[src/rtl/sprite_pixel_arbiter.sv]
// sprite_pixel_arbiter: eight-slot sprite line buffer that selects and registers
// the frontmost opaque sprite pixel for each rendered column.
// Optional build macro SPRITE_LEFT_CLIP_EN adds the showLeftSprites input,
// which blanks sprite output for columns 0-7 while leaving the slots advancing.
module sprite_pixel_arbiter (
    input  logic       clock,
    input  logic       reset_N,
    input  logic       clock_EN,
    input  logic       lineStart,
    input  logic       render_EN,
    input  logic       load_EN,
    input  logic [2:0] load_slot,
    input  logic [7:0] load_patternLo,
    input  logic [7:0] load_patternHi,
    input  logic [7:0] load_attr,
    input  logic [7:0] load_x,
    input  logic       load_isSprite0,
`ifdef SPRITE_LEFT_CLIP_EN
    input  logic       showLeftSprites,
`endif
    output logic [5:0] spritePixel
);

    logic       slot_active  [8];
    logic [7:0] slot_x       [8];
    logic [7:0] slot_lo      [8];
    logic [7:0] slot_hi      [8];
    logic [1:0] slot_pal     [8];
    logic       slot_prio    [8];
    logic       slot_sprite0 [8];

    logic [7:0] col_cnt;
    logic       render_cycle;
    logic       left_clip;
    logic [5:0] sel_pixel;
    logic       sel_found;
    logic       unused_bits;

    assign render_cycle = clock_EN && render_EN;

`ifdef SPRITE_LEFT_CLIP_EN
    assign left_clip   = !showLeftSprites && (col_cnt < 8'd8);
    assign unused_bits = ^{load_attr[7], load_attr[4:2]};
`else
    assign left_clip   = 1'b0;
    assign unused_bits = ^{load_attr[7], load_attr[4:2], col_cnt};
`endif

    function automatic logic [7:0] bit_rev(input logic [7:0] v);
        for (int unsigned i = 0; i < 8; i++) begin
            bit_rev[i] = v[7 - i];
        end
    endfunction

    // Pick the lowest-index opaque slot; equal X values resolve by index alone
    always_comb begin
        sel_found = 1'b0;
        sel_pixel = '0;
        for (int unsigned i = 0; i < 8; i++) begin
            if (!sel_found && slot_active[i] && (slot_x[i] == 8'd0) &&
                (slot_hi[i][7] || slot_lo[i][7])) begin
                sel_found = 1'b1;
                sel_pixel = {((i == 0) && slot_sprite0[i]), slot_prio[i],
                             slot_pal[i], slot_hi[i][7], slot_lo[i][7]};
            end
        end
    end

    // Slot storage: a load beats lineStart clearing and the per-column advance
    always_ff @(posedge clock or negedge reset_N) begin
        if (!reset_N) begin
            for (int unsigned i = 0; i < 8; i++) begin
                slot_active[i]  <= 1'b0;
                slot_x[i]       <= '0;
                slot_lo[i]      <= '0;
                slot_hi[i]      <= '0;
                slot_pal[i]     <= '0;
                slot_prio[i]    <= 1'b0;
                slot_sprite0[i] <= 1'b0;
            end
        end else begin
            for (int unsigned i = 0; i < 8; i++) begin
                if (load_EN && (32'(load_slot) == i)) begin
                    slot_active[i]  <= 1'b1;
                    slot_x[i]       <= load_x;
                    slot_lo[i]      <= load_attr[6] ? bit_rev(load_patternLo) : load_patternLo;
                    slot_hi[i]      <= load_attr[6] ? bit_rev(load_patternHi) : load_patternHi;
                    slot_pal[i]     <= load_attr[1:0];
                    slot_prio[i]    <= load_attr[5];
                    slot_sprite0[i] <= load_isSprite0;
                end else if (lineStart) begin
                    slot_active[i] <= 1'b0;
                end else if (render_cycle && slot_active[i]) begin
                    if (slot_x[i] != 8'd0) begin
                        slot_x[i] <= slot_x[i] - 8'd1;
                    end else begin
                        slot_lo[i] <= {slot_lo[i][6:0], 1'b0};
                        slot_hi[i] <= {slot_hi[i][6:0], 1'b0};
                    end
                end
            end
        end
    end

    // Registered pixel output and saturating column counter
    always_ff @(posedge clock or negedge reset_N) begin
        if (!reset_N) begin
            spritePixel <= '0;
            col_cnt     <= '0;
        end else begin
            if (clock_EN) begin
                spritePixel <= (render_EN && !left_clip) ? sel_pixel : 6'd0;
            end
            if (lineStart) begin
                col_cnt <= '0;
            end else if (render_cycle && (col_cnt != 8'hFF)) begin
                col_cnt <= col_cnt + 8'd1;
            end
        end
    end

endmodule
[config.mk]
export PLATFORM = ihp-sg13g2
export DESIGN_NAME = sprite_pixel_arbiter
export DESIGN_NICKNAME = d
export VERILOG_FILES = /design/src/rtl/sprite_pixel_arbiter.sv
export SDC_FILE = /design/constraint.sdc
export NUM_CORES = 1
export LEC_CHECK = 0
export BUFFER_PORTS_ARGS = -buffer_cell sg13g2_buf_2
export CAP_MARGIN = 30
export CORE_MARGIN = 17
export CORE_UTILIZATION = 61
export CTS_CLUSTER_SIZE = 6
export DETAILED_ROUTE_END_ITERATION = 6
export PLACE_DENSITY_LB_ADDON = 0.05
export SETUP_SLACK_MARGIN = 0.1
export SLEW_MARGIN = 20
export SYNTH_ARGS = -nofsm -noshare
export SYNTH_HDL_FRONTEND = slang
export SYNTH_SLANG_ARGS = --single-unit
[constraint.sdc]
create_clock -name clock -period 1.89 [get_ports clock]
set_input_delay 0.189 -clock clock [delete_from_list [all_inputs] [get_ports clock]]
set_output_delay 0.189 -clock clock [all_outputs]
set_load 0.01 [all_outputs]
Yosys cells after proc, flatten, opt, wreduce, memory -nomap -nowiden
Cells that the tools add are included.
Widths: inputs -> output; s select.
{"block": "totals", "wordCells": 316, "input_bits": 42, "out_inout_bits": 6, "ff_bits": 231}
{"block": "classes", "eq_ne": 23, "mux": 123, "n_addsub": 8, "reduce_logical": 112}
{"cell": "$mux 8", "count": 98}
{"cell": "$logic_not 8->1", "count": 8}
{"cell": "$reduce_bool 8->1", "count": 8}
{"cell": "$sub 8x1->8 const B", "count": 8}
{"cell": "$mux 6", "count": 9}
{"cell": "$reduce_and 3->1", "count": 16}
{"cell": "$reduce_bool 2->1", "count": 24}
{"cell": "$logic_and 1x1->1", "count": 40}
{"cell": "$mux 1", "count": 16}
{"cell": "$ne 2x1->1 const B", "count": 8}
{"cell": "$ne 2x2->1 const B", "count": 8}
{"cell": "$eq 3x3->1 const B", "count": 4}
{"cell": "$logic_or 1x1->1", "count": 8}
{"cell": "$logic_not 1->1", "count": 7}
{"cell": "$eq 3x2->1 const B", "count": 2}
{"cell": "$eq 3x1->1 const B", "count": 1}
{"cell": "$logic_not 3->1", "count": 1}

Longest topological paths before layout
Gate-level depths: netlist of the first run.
{"block": "depth", "ltp_word": 40, "ltp_mapped": 10, "depth_no_buf": 6}

Worst setup path before layout of the first run
No wires, ideal clock.
{"block": "synth_timing", "path_kind": "reg-to-reg", "startpoint": "register slot_x[48] (netlist bit)", "endpoint": "register spritePixel[0]", "setup_time_ps": 127, "path_stages_with_launch": 10, "path_buffers": 3, "t_arrival_ps": 1192, "slack_ps": 571, "period_less_slack_ps": 1319, "required_time_ps": 1763, "path_cell_list": "dfrbpq_1 or4_1 buf_8 or3_2 buf_8 nand4_1 buf_8 nor4_2 a22oi_1 a22oi_1"}
{"block": "synth_between", "elab_chain_cells": 35, "elab_cells_between_ends": 41, "classes_between": "14 x mux; 27 x reduce/logical"}
{"element": "from (decl)", "line": "25", "rtl": "logic [7:0] slot_x [8];"}
{"element": "from (signal, indexed assignment)", "line": "85", "rtl": "slot_x[i] <= load_x;"}
{"element": "from (signal, indexed assignment)", "line": "95", "rtl": "slot_x[i] <= slot_x[i] - 8'd1;"}
{"element": "$logic_not 8->1 (*)", "line": "60", "rtl": "if (!sel_found && slot_active[i] && (slot_x[i] == 8'd0) &&"}
{"element": "$logic_and 1x1->1 (*) (2 in series)", "line": "60"}
{"element": "$mux 1", "line": "60"}
{"element": "$logic_not 1->1", "line": "60"}
{"element": "$logic_and 1x1->1 (3 in series)", "line": "60"}
{"element": "$mux 1", "line": "60"}
{"element": "$logic_not 1->1", "line": "60"}
{"element": "$logic_and 1x1->1 (3 in series)", "line": "60"}
{"element": "[10 not listed]"}
{"element": "$mux 1", "line": "60"}
{"element": "$logic_not 1->1", "line": "60"}
{"element": "$logic_and 1x1->1 (3 in series)", "line": "60"}
{"element": "$mux 1", "line": "60"}
{"element": "$logic_not 1->1", "line": "60"}
{"element": "$logic_and 1x1->1 (3 in series)", "line": "60"}
{"element": "$mux 6 (*)", "line": "60"}
{"element": "$mux 6 (*)", "line": "112", "rtl": "spritePixel <= (render_EN && !left_clip) ? sel_pixel : 6'd0;"}
{"element": "to (signal assigned)", "line": "112"}
{"element": "to (decl)", "line": "21", "rtl": "output logic [5:0] spritePixel"}
Mark *: on every way between the ends. The rest lies on a longest branch, timed or not.
A chain may end at the register's enable or synchronous reset.

Final worst setup path of the first run
{"block": "layout_timing", "startpoint": "register slot_x[52] (netlist bit)", "endpoint": "register spritePixel[4]"}
The elaborated chain is that of the path after synthesis.

==> results of run 1 <==
==> sequential cells by signal, summed over array words and instances (netlist names) <==
name	cells
slot_pal	16
slot_prio	8
slot_active	8
spritePixel	6
slot_sprite0	1
slot_hi	64
slot_lo	64
slot_x	64
==> report_power, final <==
group,switching [mW],total (mW),internal [mW]
combinational,0.781,1.48,0.694
sequential,0.487,8.63,8.14
clock,1.56,5.01,3.45
==> worst paths after layout <==
| check | from | end | slack, ns |
|---|---|---|---|
| worst min register to register | slot_hi[36] | slot_hi[36] | 0.28 |
| min in group asynchronous | reset_N | slot_hi[11] | 0.28 |
| max in group asynchronous | reset_N | slot_x[26] | 1.11 |
| worst min-delay path | load_isSprite0 | slot_sprite0[7] | 0.09 |
| worst max register to register | slot_x[52] | spritePixel[4] | 0.27 |
| worst max-delay path | slot_x[52] | spritePixel[4] | 0.27 |
==> synth_stat cells <==
cell	count	area, µm²
nand2_1	267	1938
a221oi_1	3	43.55
o21ai_1	287	2604
xnor2_1	27	391.9
buf_4	10	145.2
a21oi_1	54	489.9
nor2_1	56	406.4
buf_1	86	624.2
nand4_1	22	239.5
nor2b_1	29	263.1
and3_1	1	12.70
and2_1	6	54.43
nor3_2	4	65.32
nor4_1	14	152.4
or2_2	1	10.89
buf_2	18	163.3
nor3_1	19	172.4
a22oi_1	26	282.1
nor4_2	7	152.4
or3_2	1	14.52
inv_1	30	163.3
or3_1	1	12.70
nand2b_1	24	217.7
nand2_2	1	10.89
mux2_1	32	580.6
nand3b_1	4	50.80
a21o_1	5	63.50
xor2_1	14	203.2
and4_1	7	101.6
or4_1	14	203.2
dfrbpq_1	231	11320
or2_1	13	117.9
nand3_1	8	72.58
buf_8	4	94.35
nor2b_2	1	12.70
==> kinds of logic (layout without fill, tap and decap cells) <==
| group | after synthesis | count (layout) | synth area share |
|---|---|---|---|
| AO/OA/AOI/OAI | 375 | 375 | 0.1624 |
| XOR/XNOR | 41 | 41 | 0.02775 |
| buffers and inverters | 148 | 297 | 0.05550 |
| flip-flops | 231 | 231 | 0.5276 |
| multiplexers | 32 | 32 | 0.02707 |
| AND/OR/NAND/NOR | 500 | 500 | 0.1997 |
==> critical path, cell delays in order, from the launching register on <==
cell and delay (ns):
dfrbpq_1 0.20, or4_1 0.16, or3_2 0.17, nand4_1 0.36, nor4_2 0.34, a22oi_1 0.16
a22oi_1 0.10
==> stage by stage <==
step / utilization / hold WS, ns
CTS: 0.6980 / 0.06055
global placement: 0.6388 / 0.2722
detailed placement: 0.6388 / 0.2772
floorplan: - / 0.2633
global route: 0.6980 / 0.04868
finish: 0.6980 / 0.08542
==> layout by cell type, fill, tap and decap left out, types with 4 or more instances in the layout <==
master and instances:
o21ai_1 287, nand2_1 267, dfrbpq_1 231, buf_1 154, buf_2 59, nor2_1 56, a21oi_1 54, buf_16 40
mux2_1 32, inv_1 30, nor2b_1 29, xnor2_1 27, a22oi_1 26, nand2b_1 24, nand4_1 22, nor3_1 19
or4_1 14, nor4_1 14, xor2_1 14, or2_1 13, buf_8 12, nand3_1 8, nor4_2 7, and4_1 7
and2_1 6, a21o_1 5, nand3b_1 4, nor3_2 4
==> per-layer routing <==
metal	share of wire	vias to the layer above	track usage
Metal1	-	5008	-
Metal2	0.51	4368	0.2567
Metal3	0.45	211	0.1685
Metal4	0.039	2	0.0008913
Metal5	0.00010	-	0
==> area by class of cell <==
cell class                 instances  area share
multi-input combinational        948      0.3695
sequential                       231      0.4676
timing repair buffer             217     0.07145
inverter                          30    0.006748
clock buffer                      50     0.08472
==> impl_metrics.json, run 1 <==
{
  "outcome": "complete, no violations",
  "total_power_mw": 15.11,
  "h-tree-depth": 3,
  "worst_r2r_path_depth": 6,
  "fillers": 1620,
  "clock-sinks": 231,
  "setup_viol": 0,
  "vias_per_cell": 6.497,
  "coreArea_um2": 34670,
  "grt_pass1_vias": 9348,
  "final_area_um2": 24200,
  "grt_first_pass_wirelength_um": 60700,
  "ant_nets": 0,
  "drc": 0,
  "relSlewSlack": 0.8405,
  "fin_nets": 1518,
  "initial_utilization": 0.6186,
  "hold_path_class": "primary input to flip-flop",
  "pwr_density_cell_nw_per_um2": 624.5,
  "cp.arrival_ns": 1.79,
  "rsz0062_at_grt": "false",
  "tightest_slew_ns": 0.4000,
  "ys_seq_elements": 231,
  "vdd_ir_drop_max_mv": 23.69,
  "seqCellArea_um2": 11320,
  "fin_skew_ns": 0.006554,
  "stdcell_count": 1476,
  "place.port_buffers": 43,
  "grt_usage": 0.1043,
  "hold_depth": 2,
  "yosysSeqAreaShare": 0.5276,
  "yosysWarnings": 1,
  "clock_latency_ns": 0.30,
  "drv_fanout": 0,
  "cts.reportedPaths.clkPinSlew_ns": 0.02,
  "die_y_um": 221.5,
  "yosysUniqueCellTypes": 35,
  "setup.worst_path.class": "flip-flop to flip-flop",
  "final_layout_size_suffix_gt1_frac": 0.08672,
  "dr_wl_metal3_um": 17170,
  "wl_metal4_um": 1487,
  "crit_fanout": 7,
  "worst_slack_ns": 0.2718,
  "place.gp.congestion": 0.5220,
  "slew_violations": 0,
  "cts_resized": 0,
  "required_ns": 2.06,
  "fin_crit_ns": 1.618,
  "wl_per_cell_um": 25.98,
  "post_dp_cell_area_um2": 22150,
  "die_w_um": 221.5,
  "die_area_um2": 49070,
  "drt-initial-drc-count": 526,
  "end_kind": "flip-flop",
  "wl_um": 38350,
  "dp_slack_ns": 0.1989,
  "power.leakage_nw": 807.7,
  "synth.net_count": 1369,
  "synthCells": 1327,
  "cts_hold_buf": 0,
  "area_delta_synth_final_pct": 12.83,
  "tap_cells": 0,
  "cts_tree": "built",
  "gr-total-overflow": 0,
  "dr.pass1.iters": 5,
  "io_pins": 48,
  "fmax_mhz": 618.0,
  "cts_root_buffer": "buf_8",
  "hold_viol_final": 0,
  "drt-metal2-wl_um": 19690,
  "post-cts-setup-buffers": 0,
  "synth_area_um2": 21450,
  "start_kind": "flip-flop",
  "place_inst": 1426,
  "multiInputGateArea_um2": 8941,
  "grt_max_degree": 9,
  "maxCapViolCount": 0,
  "antenna_found_initial": 0,
  "tns_ns": 0,
  "period_share": 0.8562,
  "cts_buffers": 48,
  "clockBufferDepth": 3,
  "via_count": 9589,
  "diodes": 0,
  "place_hpwl_um": 28360,
  "syn_area_per_cell_um2": 16.16,
  "rows": 49
}
Power figures use the tool's default switching activity.
==> run 2: changes to the inputs <==
--- a/config.mk
+++ b/config.mk
@@ -12,6 +12,7 @@
 export CTS_CLUSTER_SIZE = 6
 export DETAILED_ROUTE_END_ITERATION = 6
 export PLACE_DENSITY_LB_ADDON = 0.05
+export REMOVE_ABC_BUFFERS = 1
 export SETUP_SLACK_MARGIN = 0.1
 export SLEW_MARGIN = 20
 export SYNTH_ARGS = -nofsm -noshare
==> run 2 against run 1 <==
Core utilization is 0.094 points higher. First-iteration DRC count is 4.2% higher. Clock skew is 0.0036 ns higher. Sequential cell count stayed put. Routed wire length is 9.1% higher. Critical endpoint is now spritePixel[2].
==> impl_metrics.json, run 2 (synthesis gave the netlist of run 1 again) <==
{
  "required_ns": 2.06,
  "worst_slack_ns": 0.2312,
  "maxCapViolCount": 0,
  "stdcell_count": 1486,
  "vias_per_cell": 6.687,
  "wl_per_cell_um": 28.15,
  "wl_um": 41830,
  "cts_buffers": 48,
  "start_kind": "flip-flop",
  "clock-sinks": 231,
  "crit_cells": 6,
  "cts_root_buffer": "buf_8",
  "tap_cells": 0,
  "worst-r2r-setup-slack_ns": 0.23,
  "crit_slowest_cell": "nor4_2",
  "final_layout_size_suffix_gt1_frac": 0.08008,
  "place.gp.congestion": 0.5278,
  "crit_family": "simple AND/OR/NAND/NOR gates",
  "h-tree-depth": 3,
  "critPathBufInv": 0,
  "via_count": 9937,
  "slew_violations": 0,
  "top_regs": "slot_hi: 64 flops, slot_lo: 64 flops, slot_x: 64 flops",
  "io_pins": 48,
  "critical-path-max-stage-delay_ns": 0.35,
  "drv_fanout": 0,
  "initial_utilization": 0.6186,
  "antenna_found_initial": 0,
  "crit_fanout": 7,
  "cp.arrival_ns": 1.83,
  "area_delta_synth_final_pct": 12.99,
  "final_common_cell": "o21ai_1",
  "fin_crit_ns": 1.659,
  "place_inst": 1434,
  "outcome": "complete, no violations",
  "cts_tree": "built",
  "drc": 0,
  "period_share": 0.8777,
  "rows": 49,
  "clock_power_share": 0.330,
  "die_area_um2": 49070,
  "hold_depth": 2,
  "pwr_density_cell_nw_per_um2": 627.1,
  "place_hpwl_um": 30600,
  "ant_nets": 0,
  "fin_nets": 1528,
  "hold_viol_final": 0,
  "power.leakage_nw": 815.4,
  "switchingPower_mw": 2.916,
  "setup.worst_path.class": "flip-flop to flip-flop",
  "diodes": 0,
  "dr.pass1.iters": 5,
  "dp_slack_ns": 0.2140,
  "rsz0062_at_grt": "false",
  "die_w_um": 221.5,
  "tightest_slew_ns": 0.5107,
  "vdd_ir_drop_max_mv": 14.68,
  "setup_viol": 0,
  "fmax_mhz": 602.8,
  "cpMostUsedCell": "a22oi_1",
  "post_dp_cell_area_um2": 22160,
  "total_power_mw": 15.20,
  "intPower_mw": 12.28,
  "hold_path_class": "primary input to flip-flop",
  "relSlewSlack": 0.7963,
  "end_kind": "flip-flop",
  "cts_resized": 0,
  "die_y_um": 221.5,
  "gr-total-overflow": 0,
  "clock_latency_ns": 0.31,
  "grt_max_degree": 9,
  "p_sw_frac": 0.1919,
  "coreArea_um2": 34670,
  "fin_skew_ns": 0.01015,
  "final_area_um2": 24230,
  "clockBufferDepth": 3,
  "drt-initial-drc-count": 548,
  "grt_first_pass_wirelength_um": 64630,
  "grt_pass1_vias": 9668,
  "cts.reportedPaths.clkPinSlew_ns": 0.02,
  "tns_ns": 0,
  "place.port_buffers": 43,
  "crit_chain": "or4_1, or3_2, nand4_1, nor4_2, a22oi_1, a22oi_1",
  "power_frac_comb": 0.100,
  "final_cell_mix": "287 x o21ai_1, 267 x nand2_1, 231 x dfrbpq_1, 173 x buf_1, 56 x nor2_1",
  "grt_usage": 0.1124,
  "seq_power_share": 0.569,
  "worst_r2r_path_depth": 6
}
-- run 2: power by group through the flow --
stage / clock network [mW] / registers [mW] / logic, mW
after floorplan: 0 / 8.53 / 1.06
after global placement: 0 / 8.66 / 1.45
after detailed placement: 0 / 8.69 / 1.50
after CTS: 5.04 / 8.65 / 1.51
after global routing: 5.23 / 8.74 / 1.71
final: 5.02 / 8.65 / 1.52
-- run 2: what timing repair did --
| item | CTS | global route |
|---|---|---|
| setup buffers | 0 | 2 |
| hold buffers | 0 | 0 |
| setup endpoints to repair | 0 | 1 |
-- run 2: through the flow --
stage	utilization	hold WS (ns)
after floorplan	-	0.2628
after global placement	0.6389	0.2712
after detailed placement	0.6391	0.2772
after CTS	0.6983	0.06126
after global routing	0.6989	0.05209
final	0.6989	0.07876
-- run 2: cell type report --
type	count	area, µm²
repair buffers	227	1762
multi-input cells	948	8941
fillers	1588	10440
inverters	30	163.3
clock buffers	50	2050
flip-flops and latches	231	11320
-- run 2: final timing paths --
path | startpoint | endpoint
max in group asynchronous | reset_N | slot_hi[20]
worst min register to register | slot_lo[51] | slot_lo[51]
worst max-delay path | slot_x[48] | spritePixel[2]
worst max register to register | slot_x[48] | spritePixel[2]
min in group asynchronous | reset_N | slot_hi[3]
worst min-delay path | load_isSprite0 | slot_sprite0[7]
-- run 2: layer usage --
| metal | routed length [µm] | global-route usage |
|---|---|---|
| Metal5 | 6 | 0 |
| Metal4 | 2146 | 0.004902 |
| Metal3 | 17840 | 0.1719 |
| Metal2 | 21840 | 0.2852 |
